[src/rtl/ecg_pkg.sv]
// Shared encodings and shift constants for the R-peak control path.
package ecg_pkg;

  typedef enum logic [1:0] {
    ST_IDLE   = 2'd0,
    ST_CALIB  = 2'd1,
    ST_RUN    = 2'd2,
    ST_SEARCH = 2'd3
  } state_e;

  // 5/8 * x is formed as (x >>> FRAC_SH_A) + (x >>> FRAC_SH_B)
  localparam int unsigned FRAC_SH_A = 1;
  localparam int unsigned FRAC_SH_B = 3;
  // Level tracker weight: level moves 1/8 of the way toward each beat amplitude
  localparam int unsigned LVL_SH    = 3;

endpackage

[src/rtl/sample_tick_gen.sv]
// Clock divider producing a one-clk sample strobe every DIV clks while enabled.
module sample_tick_gen #(
  parameter int unsigned DIV = 1000
) (
  input  logic clk,
  input  logic rst_n,
  input  logic i_en,
  input  logic i_clr,
  output logic o_tick
);

  localparam int unsigned CW = (DIV > 1) ? $clog2(DIV) : 1;
  localparam logic [CW-1:0] LAST = CW'(DIV - 1);

  logic [CW-1:0] r_cnt;

  always_ff @(posedge clk or negedge rst_n) begin
    if (!rst_n) begin
      r_cnt <= '0;
    end else if (i_clr) begin
      r_cnt <= '0;
    end else if (i_en) begin
      r_cnt <= (r_cnt == LAST) ? '0 : r_cnt + CW'(1);
    end
  end

  assign o_tick = i_en && !i_clr && (r_cnt == LAST);

endmodule

[src/rtl/r_peak_scheduler.sv]
// Controller for r_peak_detector: sample strobe, adaptive threshold,
// RR interval measurement and missed-beat watchdog.
module r_peak_scheduler
  import ecg_pkg::*;
#(
  parameter int unsigned        SAMPLE_DIV  = 1000,
  parameter int unsigned        CAL_SAMPLES = 720,
  parameter int unsigned        TIMEOUT     = 720,
  parameter logic signed [15:0] INIT_THR    = 16'sd7300,
  parameter logic signed [15:0] MIN_THR     = 16'sd1000
) (
  input  logic               clk,
  input  logic               rst_n,
  input  logic               enable,
  input  logic signed [15:0] ecg_in,
  input  logic               r_peak,
  output logic               sample_en,
  output logic signed [15:0] threshold,
  output logic [15:0]        rr_interval,
  output logic               rr_valid,
  output logic               beat_lost,
  output logic               calib_done,
  output logic [1:0]         state
);

  localparam int unsigned CCW = $clog2(CAL_SAMPLES + 1);
  localparam int unsigned WCW = (TIMEOUT > 1) ? $clog2(TIMEOUT) : 1;
  localparam logic [CCW-1:0] CAL_LAST = CCW'(CAL_SAMPLES - 1);
  localparam logic [WCW-1:0] WD_LAST  = WCW'(TIMEOUT - 1);

  function automatic logic signed [16:0] sext17(input logic signed [15:0] x);
    return $signed({x[15], x});
  endfunction

  function automatic logic signed [16:0] five_eighths(input logic signed [15:0] x);
    logic signed [16:0] xe;
    xe = sext17(x);
    return (xe >>> FRAC_SH_A) + (xe >>> FRAC_SH_B);
  endfunction

  function automatic logic signed [15:0] clamp_thr(input logic signed [16:0] x);
    logic signed [16:0] lo;
    lo = sext17(MIN_THR);
    if (x > 17'sd32767)  return 16'sd32767;
    else if (x < lo)     return MIN_THR;
    else                 return x[15:0];
  endfunction

  logic                      w_tick;
  state_e                    r_state, w_state_nxt;
  logic signed [15:0]        r_thr, w_thr_nxt;
  logic signed [15:0]        r_level, w_level_nxt;
  logic signed [15:0]        r_amp, w_amp_nxt;
  logic [15:0]               r_sp, w_sp_nxt;
  logic [15:0]               r_rr, w_rr_nxt;
  logic [CCW-1:0]            r_cal_cnt, w_cal_nxt;
  logic [WCW-1:0]            r_wd_cnt, w_wd_nxt;
  logic                      r_rr_vld, w_rr_vld_nxt;
  logic                      r_lost, w_lost_nxt;
  logic                      r_cd, w_cd_nxt;
  logic                      r_first, w_first_nxt;
  logic [15:0]               w_sp_inc;
  logic signed [15:0]        w_amp_cur, w_lvl_cal, w_lvl_adapt;
  logic signed [16:0]        w_lvl_sum;

  sample_tick_gen #(
    .DIV(SAMPLE_DIV)
  ) u_tick (
    .clk   (clk),
    .rst_n (rst_n),
    .i_en  (enable),
    .i_clr (!enable),
    .o_tick(w_tick)
  );

  // Candidate values for the current sample; amp and level include ecg_in itself
  assign w_sp_inc    = (r_sp == 16'hFFFF) ? r_sp : r_sp + 16'd1;
  assign w_amp_cur   = (ecg_in > r_amp)   ? ecg_in : r_amp;
  assign w_lvl_cal   = (ecg_in > r_level) ? ecg_in : r_level;
  assign w_lvl_sum   = sext17(r_level) - (sext17(r_level) >>> LVL_SH)
                     + (sext17(w_amp_cur) >>> LVL_SH);
  assign w_lvl_adapt = w_lvl_sum[15:0];

  always_comb begin
    w_state_nxt  = r_state;
    w_thr_nxt    = r_thr;
    w_level_nxt  = r_level;
    w_amp_nxt    = r_amp;
    w_sp_nxt     = r_sp;
    w_rr_nxt     = r_rr;
    w_cal_nxt    = r_cal_cnt;
    w_wd_nxt     = r_wd_cnt;
    w_rr_vld_nxt = 1'b0;
    w_lost_nxt   = 1'b0;
    w_cd_nxt     = r_cd;
    w_first_nxt  = r_first;

    if (!enable) begin
      w_state_nxt = ST_IDLE;
      w_thr_nxt   = INIT_THR;
      w_level_nxt = '0;
      w_amp_nxt   = '0;
      w_sp_nxt    = '0;
      w_cal_nxt   = '0;
      w_wd_nxt    = '0;
      w_cd_nxt    = 1'b0;
      w_first_nxt = 1'b0;
    end else begin
      unique case (r_state)
        ST_IDLE: w_state_nxt = ST_CALIB;

        ST_CALIB: begin
          if (w_tick) begin
            w_level_nxt = w_lvl_cal;
            w_cal_nxt   = r_cal_cnt + CCW'(1);
            if (r_cal_cnt == CAL_LAST) begin
              w_thr_nxt   = clamp_thr(five_eighths(w_lvl_cal));
              w_cd_nxt    = 1'b1;
              w_sp_nxt    = '0;
              w_wd_nxt    = '0;
              w_first_nxt = 1'b1;
              w_state_nxt = ST_RUN;
            end
          end
        end

        default: begin
          if (w_tick) begin
            w_sp_nxt  = w_sp_inc;
            w_amp_nxt = w_amp_cur;
            w_wd_nxt  = r_wd_cnt + WCW'(1);
            // A peak on the expiry sample takes priority over the watchdog
            if (r_peak) begin
              w_rr_nxt     = w_sp_inc;
              w_rr_vld_nxt = !r_first;
              w_first_nxt  = 1'b0;
              w_sp_nxt     = '0;
              w_wd_nxt     = '0;
              w_amp_nxt    = '0;
              w_level_nxt  = w_lvl_adapt;
              w_thr_nxt    = clamp_thr(five_eighths(w_lvl_adapt));
              w_state_nxt  = ST_RUN;
            end else if (r_wd_cnt == WD_LAST) begin
              w_wd_nxt    = '0;
              w_lost_nxt  = 1'b1;
              w_thr_nxt   = clamp_thr(sext17(r_thr) >>> 1);
              w_first_nxt = 1'b1;
              w_state_nxt = ST_SEARCH;
            end
          end
        end
      endcase
    end
  end

  always_ff @(posedge clk or negedge rst_n) begin
    if (!rst_n) begin
      r_state   <= ST_IDLE;
      r_thr     <= INIT_THR;
      r_level   <= '0;
      r_amp     <= '0;
      r_sp      <= '0;
      r_rr      <= '0;
      r_cal_cnt <= '0;
      r_wd_cnt  <= '0;
      r_rr_vld  <= 1'b0;
      r_lost    <= 1'b0;
      r_cd      <= 1'b0;
      r_first   <= 1'b0;
    end else begin
      r_state   <= w_state_nxt;
      r_thr     <= w_thr_nxt;
      r_level   <= w_level_nxt;
      r_amp     <= w_amp_nxt;
      r_sp      <= w_sp_nxt;
      r_rr      <= w_rr_nxt;
      r_cal_cnt <= w_cal_nxt;
      r_wd_cnt  <= w_wd_nxt;
      r_rr_vld  <= w_rr_vld_nxt;
      r_lost    <= w_lost_nxt;
      r_cd      <= w_cd_nxt;
      r_first   <= w_first_nxt;
    end
  end

  assign sample_en   = w_tick;
  assign threshold   = r_thr;
  assign rr_interval = r_rr;
  assign rr_valid    = r_rr_vld;
  assign beat_lost   = r_lost;
  assign calib_done  = r_cd;
  assign state       = r_state;

endmodule
[config.mk]
export PLATFORM = ihp-sg13g2
export DESIGN_NAME = r_peak_scheduler
export DESIGN_NICKNAME = d
export VERILOG_FILES = /design/src/rtl/ecg_pkg.sv /design/src/rtl/sample_tick_gen.sv /design/src/rtl/r_peak_scheduler.sv
export SDC_FILE = /design/constraint.sdc
export NUM_CORES = 1
export LEC_CHECK = 0
export BUFFER_PORTS_ARGS = -buffer_cell sg13g2_buf_2
export CAP_MARGIN = 10
export CORE_UTILIZATION = 33
export DETAILED_ROUTE_END_ITERATION = 10
export GPL_TIMING_DRIVEN = 0
export PLACE_DENSITY = 0.61
export SLEW_MARGIN = 40
export SYNTH_ARGS = -nofsm -noshare
export SYNTH_HDL_FRONTEND = slang
export SYNTH_SLANG_ARGS = --single-unit
[constraint.sdc]
create_clock -name clk -period 3.7 [get_ports clk]
set_input_delay 0.185 -clock clk [delete_from_list [all_inputs] [get_ports clk]]
set_output_delay 0.185 -clock clk [all_outputs]
set_load 0.02 [all_outputs]
Word level (Yosys, flattened, before mapping)
Cells that the tools add are included.
W data, S select, Z words.

word-level totals
  register bits after elaboration = 116
  bits in latches = 0
  bits in writable memories = 0
  bits in read-only memories = 0
  input bits = 20
  output and inout port bits = 38
  logic and storage cells = 135
  memories = 0

cells by class
  add/sub/neg operators = 8
  multiply operators = 0
  divide/modulo/power cells = 0
  magnitude comparators = 8
  equal/unequal tests = 19
  shift-type cells = 0
  mux-type cells = 68
  bitwise logic cells = 1
  reductions and logical operators = 15

operators with widths
  cell                     count
  $mux W16                 28
  $mux W10                 11
  $pmux W16 S2             3
  $add A15 B13 Y16         2
  $gt A16 B16 Y1           2
  $gt A16 B16 Y1 const B   2
  $lt A16 B11 Y1 const B   2
  $add A10 B1 Y10 const B  3
  $eq A10 B10 Y1 const B   3
  $pmux W10 S2             1
  $mux W1                  17
  $add A16 B1 Y16 const B  1
  $add A16 B13 Y16         1
  $eq A16 B16 Y1 const B   1
  $gt A15 B16 Y1 const B   1
  $reduce_and A4 Y1        4
  $sub A16 B13 Y16         1
  $lt A15 B11 Y1 const B   1
  $mux W2                  6
  $reduce_and A3 Y1        4
  $ne A5 B1 Y1 const B     2
  $ne A3 B1 Y1 const B     3
  $ne A3 B3 Y1 const B     3
  $ne A2 B1 Y1 const B     3
  12 further kinds         14

Depth between registers and ports, before layout
Gate-level depths: netlist of run 1.

  word-level depth = 11
  mapped depth = 30
  gate-level depth less buffers = 21

Modules after synthesis
Synthesis of run 1 repeated with hierarchy kept, for this count alone.

second synthesis, totals
  cells, all modules = 1735
  area, all modules = 21901.8 um2

by module, submodules not included
  module            instances  cells each  area each (um2)  sequential area each (um2)
  r_peak_scheduler  1          1684        20974.7          5143.8
  sample_tick_gen   1          51          927.2            489.9

Least setup slack after synthesis of run 1
OpenSTA, ideal clock, no wires.

  path type = input to register
  start point = in ecg_in[14]
  end point = reg r_thr[7], in the netlist threshold[7]
  setup time = 0.136 ns
  data arrival time = 3.553 ns
  data required time = 3.564 ns
  path slack = 0.012 ns
  stages on the path = 27
  path buffers = 6
  path through = buf_4 -> xnor2_1 -> and4_1 -> and4_1 -> buf_8 -> a21o_2 -> and2_2 -> buf_8 -> buf_16 -> buf_2 -> nor4_1 -> a221oi_1 -> buf_1 -> nor2_1 -> a22oi_1 -> and4_2 -> a21oi_2 -> a21o_2 -> xnor2_1 -> or3_1 -> nand4_1 -> o21ai_1 -> a21o_2 -> nand4_1 -> nor4_2 -> nand2b_1 -> a221oi_1

between the ends
  word-level cells in the longest chain between the ends = 11
  elaborated cells on any way between the ends = 21
  classes of those cells = add/sub: 3; order compare: 6; mux: 12

ends and longest elaborated chain
  element               line                     RTL
  from (decl)           r_peak_scheduler.sv:15   input logic signed [15:0] ecg_in,
  $gt A16 B16 Y1        r_peak_scheduler.sv:78   assign w_amp_cur = (ecg_in > r_amp) ? ecg_in : r_amp;
  $mux W16              r_peak_scheduler.sv:78
  $add A16 B13 Y16      r_peak_scheduler.sv:81   + (sext17(w_amp_cur) >>> LVL_SH);
  $add A15 B13 Y16      r_peak_scheduler.sv:38   return (xe >>> FRAC_SH_A) + (xe >>> FRAC_SH_B);
  $lt A16 B11 Y1        r_peak_scheduler.sv:45   else if (x < lo) return MIN_THR;
  $mux W16              r_peak_scheduler.sv:45
  $mux W16              r_peak_scheduler.sv:44   if (x > 17'sd32767) return 16'sd32767;
  $mux W16              r_peak_scheduler.sv:133  if (r_peak) begin
  $mux W16              r_peak_scheduler.sv:128  if (w_tick) begin
  $pmux W16 S2 *        r_peak_scheduler.sv:109  unique case (r_state)
  $mux W16 *            r_peak_scheduler.sv:98   if (!enable) begin
  to (signal assigned)  r_peak_scheduler.sv:172  r_thr <= w_thr_nxt;
  to (decl)             r_peak_scheduler.sv:51   logic signed [15:0] r_thr, w_thr_nxt;

Every way passes the cells marked *; elsewhere a longest branch is shown, timed or not. The select of a mux whose other input is x is not followed.
A chain may end at the register's enable or synchronous reset.

Worst setup path in the final report of run 1
  start point = reg r_amp[7]
  end point = reg r_thr[6], in the netlist threshold[6]

between the ends
  word-level cells in the longest chain between the ends = 11
  elaborated cells on any way between the ends = 12
  classes of those cells = add/sub: 2; order compare: 3; mux: 7

ends and longest elaborated chain
  element                 line                     RTL
  from (decl)             r_peak_scheduler.sv:53   logic signed [15:0] r_amp, w_amp_nxt;
  from (signal assigned)  r_peak_scheduler.sv:174  r_amp <= w_amp_nxt;
  $gt A16 B16 Y1          r_peak_scheduler.sv:78
  $mux W16 *              r_peak_scheduler.sv:78
  $add A16 B13 Y16 *      r_peak_scheduler.sv:81
  $add A15 B13 Y16 *      r_peak_scheduler.sv:38
  $lt A16 B11 Y1          r_peak_scheduler.sv:45
  $mux W16                r_peak_scheduler.sv:45
  $mux W16 *              r_peak_scheduler.sv:44
  $mux W16 *              r_peak_scheduler.sv:133
  $mux W16 *              r_peak_scheduler.sv:128
  $pmux W16 S2 *          r_peak_scheduler.sv:109
  $mux W16 *              r_peak_scheduler.sv:98

Marked as above.

==> results of run 1 <==
[stage by stage]
stage	hold slack, ns	cell area [um2]
final	0.03666	24470
after floorplan	0.2312	19950
after global placement	0.2782	20340
after CTS	0.008556	23780
after global routing	0.06296	24470
after detailed placement	0.2826	21010
[cells by family after synthesis]
family	Yosys count
simple gates	621
compound gates	447
buf+inv	242
xor+xnor	117
flops	115
mux	29
other cells	1
[Yosys cell counts, types with 6 or more instances]
master / number / area share
nor2_1: 158 / 0.057
and2_1: 45 / 0.020
or4_1: 9 / 0.0066
a221oi_1: 41 / 0.030
o21ai_1: 170 / 0.077
a21oi_1: 121 / 0.055
nand3b_1: 9 / 0.0057
inv_1: 93 / 0.025
a22oi_1: 57 / 0.031
dfrbpq_1: 115 / 0.28
nand2b_1: 40 / 0.018
buf_8: 11 / 0.013
and3_1: 9 / 0.0057
nand2_1: 152 / 0.055
xnor2_1: 78 / 0.057
nand3_1: 50 / 0.023
and4_1: 11 / 0.0080
a21oi_2: 8 / 0.0058
nor3_1: 29 / 0.013
buf_4: 21 / 0.015
nor2b_1: 21 / 0.0096
a21o_1: 46 / 0.029
mux2_1: 29 / 0.026
xor2_1: 39 / 0.028
nand4_1: 35 / 0.019
buf_1: 96 / 0.035
or2_1: 16 / 0.0073
buf_2: 18 / 0.0082
nor4_1: 14 / 0.0076
or3_1: 6 / 0.0038
[per-layer routing]
layer   up-vias  routed length, um  track usage  share of wire
Metal1     6215                  -            -              -
Metal2     5795              26900       0.2160           0.50
Metal3      488              22940       0.1322           0.43
Metal4        4               3492     0.006986          0.065
Metal5        -                  6            0        0.00011
[critical path, delay by kind of cell, from the launching register on]
kind,cells,cell delay (ns)
and+or+nand+nor,11,1.69
AOI/OAI and AO/OA,8,0.93
buffers and inverters,12,1.03
DFF,1,0.19
xor gates and xnor gates,2,0.21
[layout make-up]
type                            instances  share of cell area
Multi-Input combinational cell       1214              0.5116
Sequential cell                       115              0.2309
Timing Repair Buffer                  305              0.1131
Clock buffer                           49             0.06147
Buffer                                131             0.05836
Inverter                               95             0.02143
Clock inverter                         13            0.002892
Tie cell                                1           0.0002966
[sequential cells by signal, indices dropped and copies added (netlist names)]
register      cells
r_wd_cnt         10
rr_valid          1
r_amp            16
r_first           1
calib_done        1
rr_interval      16
threshold        15
state             2
r_level          16
u_tick.r_cnt     10
r_sp             16
beat_lost         1
r_cal_cnt        10
[final timing paths]
path | end | slack, ns | cells after the start
hold reg to reg | rr_valid | 0.29 | 1
hold / removal | r_amp[14] | 0.04 | 3
setup reg to reg | threshold[6] | -0.49 | 33
setup / recovery | threshold[6] | -0.49 | 33
max in group asynchronous | r_level[14] | 2.71 | 4
min in group asynchronous | r_level[7] | 0.32 | 2
[what timing repair did]
| action | CTS | global route |
|---|---|---|
| setup buffers | 98 | 76 |
| setup endpoints to repair | 39 | 38 |
| endpoints found under the hold margin | 2 | 2 |
| gates resized for setup | 93 | 38 |
| pin swaps | 69 | 86 |
| hold buffers | 2 | 2 |
==> summary.txt, run 1 <==
STA
  – Max-fanout violation count: 1
  – Setup TNS Final: -5.437 ns
  – Slew headroom: 0.8281
  – Worst Max-Slew Pin Slew: 0.4310 ns
  – Unrepaired setup endpoints after global routing: true
  – Fin crit period: 4.186 ns
  – Tcrit/Tclk final: 1.131
  – Slew Viols, Final: 0
  – Endpoints failing setup: 15
  – Max Fclk: 0.2389 GHz
  – Fin worst setup slack: -0.4863 ns
  – Fin. Hold Viols: 0
  – Fin Clk Skew: 0.01790 ns

Global route
  – Global-route wire length before repair: 81680 um
  – Vias in the first global route: 11882
  – Pin count of the biggest net entering global routing: 17
  – Initial antenna violation count: 0
  – GRT Total Usage: 0.08645
  – Grt ovf: 0

Hold path
  – Worst Hold Class: in2reg
  – Hold path start: ecg_in[14]

Detailed routing
  – Routed WL per cell: 27.74 um
  – Final WL: 53340 um
  – Initial drt markers: 882
  – Vias: 12502
  – DRC viols: 0
  – Vias per cell: 6.501
  – Final ANT Viol Nets: 0
  – Drt pass-1 iters: 5

Status
  – Status: finished, violations left
  – Failing checks: fanout limit, setup timing

Synthesis
  – Avg Cell Area, Syn: 12.69 um2
  – Ys flop type: dfrbpq_1
  – Largest family of logic cells by synthesized area: simple AND/OR/NAND/NOR gates
  – Xor-xnor portion of the synthesized cell area: 0.08515
  – Seq/Total Area, Yosys: 0.2825
  – Flops & latches, synth: 115
  – Ys Warns: 1
  – Post-synthesis mux area share: 0.02638
  – Synth Instances: 1572
  – Synthesized cell area: 19950 um2
  – Mapped Nets: 1592
  – Compound-cell area share of the yosys netlist: 0.2312
  – Simple-Gate Fraction of Synth Area: 0.2746
  – Netlist cell types: 41

Final layout
  – N_diodes: 0
  – Most frequent cells in the layout: 294 x buf_1, 170 x o21ai_1, 150 x nor2_1, 145 x nand2_1, 115 x a21oi_1
  – Fillcell total: 3793
  – Finished Layout Cells: 1923
  – Post-Route Utilization: 0.4124
  – Reg area: 5650 um2
  – Share of layout cells above drive strength 1: 0.1409
  – Area of the multi-input gates: 12520 um2
  – Syn-to-layout area delta: 22.68%
  – Leading cell type in the layout, fill and taps excluded: buf_1
  – Final Net Count: 1932

Placed design
  – PortBufs: 43
  – Routability cong.: 0.4902
  – Pre-CTS WS: -1.758 ns
  – # placed instances: 1708
  – DP HPWL: 40490 um

Clock tree
  – CTS H-tree depth: 5
  – Num CTS Buffers: 49
  – Clk slew on worst S/H paths: 0.03 ns
  – Clock Path Buffers: 3
  – CTS tree: built
  – CTS sink count: 115
  – Later-pin clock latency in the skew report: 0.38 ns
  – Root buf cell: buf_8

Floorplanning
  – Tap cell count: 0
  – Ports: 58
  – Effective utilization at floorplan: 0.3361
  – Die width: 280.9 um
  – DIE AREA: 78880 um2
  – Cell row count: 64
  – Area of the core: 59340 um2
  – Die Y: 280.9 um

Job
  – MaxCap Viol Count: 0

Critical path
  – Reg2reg start: r_amp[7]
  – CP max FO: 8
  – Max incr delay on CP: 0.25 ns
  – WS Path Type: reg2reg
  – Critical path launch point: r_amp[7]
  – Data required time of the worst path: 3.93 ns
  – Data arrival, critical path: 4.42 ns
  – CP Launch Type: flip-flop
  – Most frequent CP cell: buf_16
  – Worst setup EP type: flip-flop
  – Crit-path slowest cell: and4_2
Power of run 1 is left out: the tool's default activity adds up to more than one toggle a clock period on the data nets, which glitch-free logic cannot reach.
==> run 2, diff against run 1 <==
ABC_AREA = 1   (was not set)
CORE_UTILIZATION = 30   (was 33)
PLACE_DENSITY = 0.58   (was 0.61)
==> summary.txt, run 2 <==
Synthesis
  – Synth Instances: 1303 (-17%)
  – Netlist cell types: 31 (-24%)
  – Avg Cell Area, Syn: 12.13 um2 (-4.4%)
  – Synth area leaders: dfrbpq_1 36%, nand2_1 12%, o21ai_1 6.4%
  – Post-synth top area share: 0.3565 (+0.07403)
  – Top-count cell post-synth: nand2_1
  – Flops & latches, synth: 115 (unchanged)
  – Mapped Nets: 1323 (-17%)
  – Ys flop type: dfrbpq_1
  – Ys Warns: 1 (unchanged)
  – Synth cell count leaders: 253 x nand2_1, 175 x inv_1, 139 x nor2_1
  – Seq/Total Area, Yosys: 0.3565 (+0.07403)
  – Synthesized cell area: 15800 um2 (-21%)
  – Leading area contributor after synthesis: dfrbpq_1

Final layout
  – Area of the multi-input gates: 8845 um2 (-29%)
  – Leading cell type in the layout, fill and taps excluded: nand2_1
  – Fillcell total: 3445 (-9.2%)
  – Share of layout cells above drive strength 1: 0.1547 (+0.01375)
  – Reg area: 5643 um2 (-0.13%)
  – N_diodes: 0 (unchanged)
  – Most frequent cells in the layout: 234 x nand2_1, 185 x buf_1, 179 x inv_1, 131 x nor2_1, 112 x o21ai_1
  – Finished Layout Cells: 1584 (-18%)
  – Syn-to-layout area delta: 22.79% (about the same)
  – Post-route cell area: 19410 um2 (-21%)
  – Final Net Count: 1593 (-18%)

Detailed routing
  – Metal4 routed WL: 1215 um (-65%)
  – Vias per cell: 5.741 (-12%)
  – Initial drt markers: 451 (-49%)
  – Metal3 wire length: 16920 um (-26%)
  – Routed WL per cell: 23.86 um (-14%)
  – Drt pass-1 iters: 5 (unchanged)
  – Final ANT Viol Nets: 0 (unchanged)
  – DRC viols: 0 (unchanged)
  – Final WL: 37790 um (-29%)
  – Metal2 WL: 19660 um (-27%)
  – Vias: 9093 (-27%)

Floorplanning
  – Die width: 264.5 um (-5.8%)
  – DIE AREA: 69970 um2 (-11%)
  – Cell row count: 60 (-6.3%)
  – Die Y: 264.5 um (-5.8%)
  – Tap cell count: 0 (unchanged)
  – Effective utilization at floorplan: 0.3043 (-0.03180)
  – Ports: 58 (unchanged)
  – Area of the core: 51930 um2 (-12%)

Critical path
  – Data arrival, critical path: 4.24 ns (-0.18 ns)
  – Most frequent CP cell: buf_1
  – Critical path launch point: r_amp[13]
  – CP Launch Type: flip-flop
  – Max incr delay on CP: 0.20 ns (-0.05 ns)
  – CP max FO: 8 (unchanged)
  – Crit-path slowest cell: xor2_1
  – WS Path Type: reg2reg
  – Reg2reg start: r_amp[13]
  – Worst setup EP type: flip-flop
  – Data required time of the worst path: 3.94 ns (about the same)

Global route
  – Initial antenna violation count: 0 (unchanged)
  – Grt ovf: 0 (unchanged)
  – Global-route wire length before repair: 58810 um (-28%)
  – GRT Total Usage: 0.07125 (-0.01520)
  – Vias in the first global route: 9003 (-24%)
  – Pin count of the biggest net entering global routing: 17 (unchanged)

Clock tree
  – Clk slew on worst S/H paths: 0.03 ns (about the same)
  – Later-pin clock latency in the skew report: 0.37 ns (about the same)
  – CTS tree: built
  – CTS sink count: 115 (unchanged)
  – Clock Path Buffers: 3 (unchanged)
  – Num CTS Buffers: 49 (unchanged)
  – Root buf cell: buf_8
  – CTS H-tree depth: 5 (unchanged)

STA
  – Worst Max-Slew Pin Slew: 0.4519 ns (+0.02087 ns)
  – Endpoints failing setup: 15 (unchanged)
  – Fin worst setup slack: -0.2995 ns (+0.1867 ns)
  – Slew Viols, Final: 0 (unchanged)
  – Fin Clk Skew: 0.02289 ns (+0.004990 ns)
  – Fin. Hold Viols: 0 (unchanged)
  – Tcrit/Tclk final: 1.081 (-0.05047)
  – Slew headroom: 0.8198 (-0.008325)
  – Max Fclk: 0.2500 GHz (+4.7%)
  – Unrepaired setup endpoints after global routing: true
  – Max-fanout violation count: 1 (unchanged)
  – Fin crit period: 4.000 ns (-0.1867 ns)

Placed design
  – Placed Area: 16640 um2 (-21%)
  – Pre-CTS WS: -0.8701 ns (+0.8877 ns)
  – Routability cong.: 0.4754 (-3.0%)
  – # placed instances: 1406 (-18%)
  – PortBufs: 50 (+16%)
  – DP HPWL: 28730 um (-29%)

Hold path
  – Hold path start: ecg_in[1]
  – Worst Hold Class: in2reg

Status
  – Failing checks: fanout limit, setup timing
  – Status: finished, violations left

Job
  – MaxCap Viol Count: 0 (unchanged)
## run 2: cell count changes in the layout (fill, tap and decap cells not counted), sizes merged, moves of 17 or more
cell and change:
o21ai -58, xnor2 -35, mux2 -17, a21o -47, nand3 +25, and2 -43, buf -164, a22oi -31
a21oi -39, inv +87, nand4 -28, nand2 +140, a221oi -41
## run 2: path summary, 6_finish.rpt
path / endpoint / slack [ns] / cells after the start
hold reg to reg: u_tick.r_cnt[0] / 0.27 / 1
max in group asynchronous: threshold[1] / 2.58 / 6
hold / removal: r_amp[1] / 0.05 / 3
setup / recovery: threshold[10] / -0.30 / 49
setup reg to reg: threshold[10] / -0.30 / 49
min in group asynchronous: threshold[13] / 0.43 / 3
## run 2: final cells by class
class,instances,area share
buffer,50,0.02384
clock buffer,49,0.07751
clock inverter,13,0.003647
inverter,182,0.05292
multi-input combinational,955,0.4558
sequential,115,0.2908
tie,1,0.0003740
timing repair buffer,219,0.09509
## run 2: per-layer routing
layer / vias to the layer above / global-route usage / share of wire
Metal1: 4808 / - / -
Metal2: 4110 / 0.1708 / 0.52
Metal3: 175 / 0.1174 / 0.45
Metal4: 0 / 0.001850 / 0.032
Metal5: - / 0 / 0
## run 2: critical path, delay by kind of cell (launching register included)
kind                      cells  cell delay [ns]
and+or+nand+nor              17             1.29
DFF                           1             0.19
xor gates and xnor gates      2             0.33
AOI/OAI and AO/OA             2             0.16
buffers and inverters        28             1.93
## run 2: timing repair
action,4_1_cts,5_1_grt
setup buffers,77,54
pin swaps,36,46
gates resized for setup,38,35
setup endpoints to repair,15,16
hold buffers,0,1
endpoints found under the hold margin,0,1
## run 2: stage by stage
step                        util  hold slack, ns  setup TNS (ns)
after global placement    0.3131          0.2562          -6.282
after floorplan                -          0.2312               0
after detailed placement  0.3205          0.2638          -10.57
after CTS                 0.3652         0.04484          -1.322
after global routing      0.3737         0.01397          -8.279
final                     0.3737         0.05143          -3.464
## run 2: kinds of logic (layout without fill, tap and decap cells)
group	count (synthesis)	count (layout)	share of synthesized area
AND/OR/NAND/NOR	638	638	0.3307
buffers and inverters	232	513	0.09197
AO/OA/AOI/OAI	231	231	0.1386
flip-flops	115	115	0.3565
XOR/XNOR	74	74	0.06797
multiplexers	12	12	0.01378
other	1	1	0.0004593
Power of run 2 is left out for the same reason.
==> run 3, diff against run 2 <==
CORE_MARGIN = 20   (was not set)
==> summary.txt, run 3 (synthesis gave the netlist of run 2 again) <==
Status
  – Status: finished, violations left
  – Failing checks: fanout limit, setup timing

Global route
  – Pin count of the biggest net entering global routing: 17 (unchanged)
  – GRT Total Usage: 0.06797 (-0.003281)
  – Grt ovf: 0 (unchanged)
  – Initial antenna violation count: 0 (unchanged)
  – Vias in the first global route: 8786 (-2.4%)
  – Global-route wire length before repair: 58430 um (-0.65%)

Critical path
  – Data required time of the worst path: 3.94 ns (about the same)
  – Max incr delay on CP: 0.19 ns (about the same)
  – CP Launch Type: flip-flop
  – WS Path Type: reg2reg
  – Most frequent CP cell: nand2_2
  – Reg2reg start: r_amp[9]
  – Data arrival, critical path: 4.20 ns (-0.04 ns)
  – Crit path buf inv count: 8 (-71%)
  – Crit-path slowest cell: dfrbpq_1
  – Reg2Reg Capture Point: threshold[4]
  – CP max FO: 6 (-2)
  – Register-to-register setup slack: -0.26 ns (+0.04 ns)
  – Worst setup EP type: flip-flop
  – Critical path depth: 45 (-8.2%)
  – Delay-heaviest family, CP: simple AND/OR/NAND/NOR gates
  – R2R depth: 45 (-8.2%)

Floorplanning
  – DIE AREA: 72640 um2 (+3.8%)
  – Die width: 269.5 um (+1.9%)
  – Ports: 58 (unchanged)
  – Die Y: 269.5 um (+1.9%)
  – Area of the core: 51930 um2 (unchanged)
  – Tap cell count: 0 (unchanged)
  – Effective utilization at floorplan: 0.3043 (unchanged)
  – Cell row count: 60 (unchanged)

Detailed routing
  – Routed WL per cell: 24.19 um (+1.4%)
  – Final ANT Viol Nets: 0 (unchanged)
  – Initial drt markers: 411 (-8.9%)
  – Vias per cell: 5.793 (+0.92%)
  – DRC viols: 0 (unchanged)
  – Vias: 9020 (-0.80%)
  – Drt pass-1 iters: 5 (unchanged)
  – Final WL: 37660 um (-0.33%)

STA
  – Slew Viols, Final: 0 (unchanged)
  – Slew headroom: 0.8410 (+0.02128)
  – Worst Max-Slew Pin Slew: 0.3986 ns (-0.05335 ns)
  – Fin worst setup slack: -0.2601 ns (+0.03939 ns)
  – Endpoints failing setup: 13 (-2)
  – Fin crit period: 3.960 ns (-0.03939 ns)
  – Unrepaired setup endpoints after global routing: true
  – Fin. Hold Viols: 0 (unchanged)
  – Max Fclk: 0.2525 GHz (+0.99%)
  – Tcrit/Tclk final: 1.070 (-0.01065)
  – Fin Clk Skew: 0.01598 ns (-0.006904 ns)
  – Max-fanout violation count: 1 (unchanged)

Hold path
  – Hold Crit Endpoint: r_amp[0]
  – Hold path start: ecg_in[0]
  – Hold path cells: 3 (unchanged)
  – Worst Hold Class: in2reg

Clock tree
  – CTS H-tree depth: 5 (unchanged)
  – Clk slew on worst S/H paths: 0.03 ns (about the same)
  – CTS tree: built
  – CTS sink count: 115 (unchanged)
  – Num CTS Buffers: 49 (unchanged)
  – Later-pin clock latency in the skew report: 0.37 ns (about the same)
  – Hold buffer count at CTS: 0 (unchanged)
  – Clock Path Buffers: 3 (unchanged)
  – Root buf cell: buf_8

Final layout
  – Leading cell type in the layout, fill and taps excluded: nand2_1
  – Fillcell total: 3443 (-0.058%)
  – Most frequent cells in the layout: 234 x nand2_1, 180 x inv_1, 162 x buf_1, 134 x nor2_1, 112 x o21ai_1
  – Final Net Count: 1566 (-1.7%)
  – Share of layout cells above drive strength 1: 0.1535 (-0.001171)
  – Post-Route Utilization: 0.3700 (-0.003739)
  – Syn-to-layout area delta: 21.56%
  – Post-route cell area: 19210 um2 (-1.0%)
  – N_diodes: 0 (unchanged)

Job
  – MaxCap Viol Count: 0 (unchanged)

Placed design
  – Routability cong.: 0.4902 (+3.1%)
  – PortBufs: 50 (unchanged)
  – DP HPWL: 28870 um (+0.48%)
  – Placed Area: 16630 um2 (about the same)
run 3: cell count changes in the layout (fill, tap and decap cells not counted), sizes merged:
cell         before  now
buf             317  291
dlygate4sd3       1    0
run 3: layout make-up:
type                            instances  area (um2)  area share
Buffer                                 49       464.5     0.02418
Clock buffer                           49        1504     0.07830
Clock inverter                         13       70.76    0.003683
Inverter                              182        1025     0.05336
Multi-Input combinational cell        955        8831      0.4597
Sequential cell                       115        5648      0.2940
Tie cell                                1       7.258   0.0003778
Timing Repair Buffer                  193        1660     0.08642
run 3: repair_timing:
item                       in CTS  in global routing
setup buffers                  56                 35
gates cloned                    0                  0
pin swaps                      33                 37
gates resized for setup        32                 38
setup endpoints to repair      15                 16
hold endpoints to repair        0                  0
run 3: per-layer routing:
| layer | vias up | track usage | wire (um) |
|---|---|---|---|
| Metal1 | 4739 | - | - |
| Metal2 | 4064 | 0.1671 | 19470 |
| Metal3 | 217 | 0.1106 | 16940 |
| Metal4 | 0 | 0 | 1253 |
| Metal5 | - | 0 | 0 |
run 3: how the worst max path moves through the flow:
| stage | startpoint | end | slack (ns) |
|---|---|---|---|
| after floorplan | ecg_in[9] | threshold[9] | 0.32 |
| after global placement | ecg_in[13] | threshold[10] | -0.49 |
| after detailed placement | ecg_in[14] | threshold[10] | -0.84 |
| after CTS | r_amp[13] | threshold[10] | -0.20 |
| after global routing | r_amp[14] | threshold[6] | -0.64 |
| final | r_amp[9] | threshold[4] | -0.26 |
run 3: per-stage QoR:
| step | hold WS [ns] | setup slack [ns] | setup TNS, ns | std cells |
|---|---|---|---|---|
| finish | 0.05816 | -0.2601 | -2.831 | 1557 |
| detailed placement | 0.2611 | -0.8372 | -10.06 | 1405 |
| CTS | 0.03819 | -0.1980 | -1.777 | 1522 |
| global route | 0.01675 | -0.6381 | -8.293 | 1557 |
| global placement | 0.2574 | -0.4859 | -5.977 | 1353 |
| floorplan | 0.2312 | 0.3178 | 0 | 1303 |
run 3: tightest hold or removal path, delay by kind of cell:
family	cells	cell delay, ns
AO/OA/AOI/OAI	1	0.06
buffers and inverters	2	0.14
Power of run 3 is left out for the same reason.
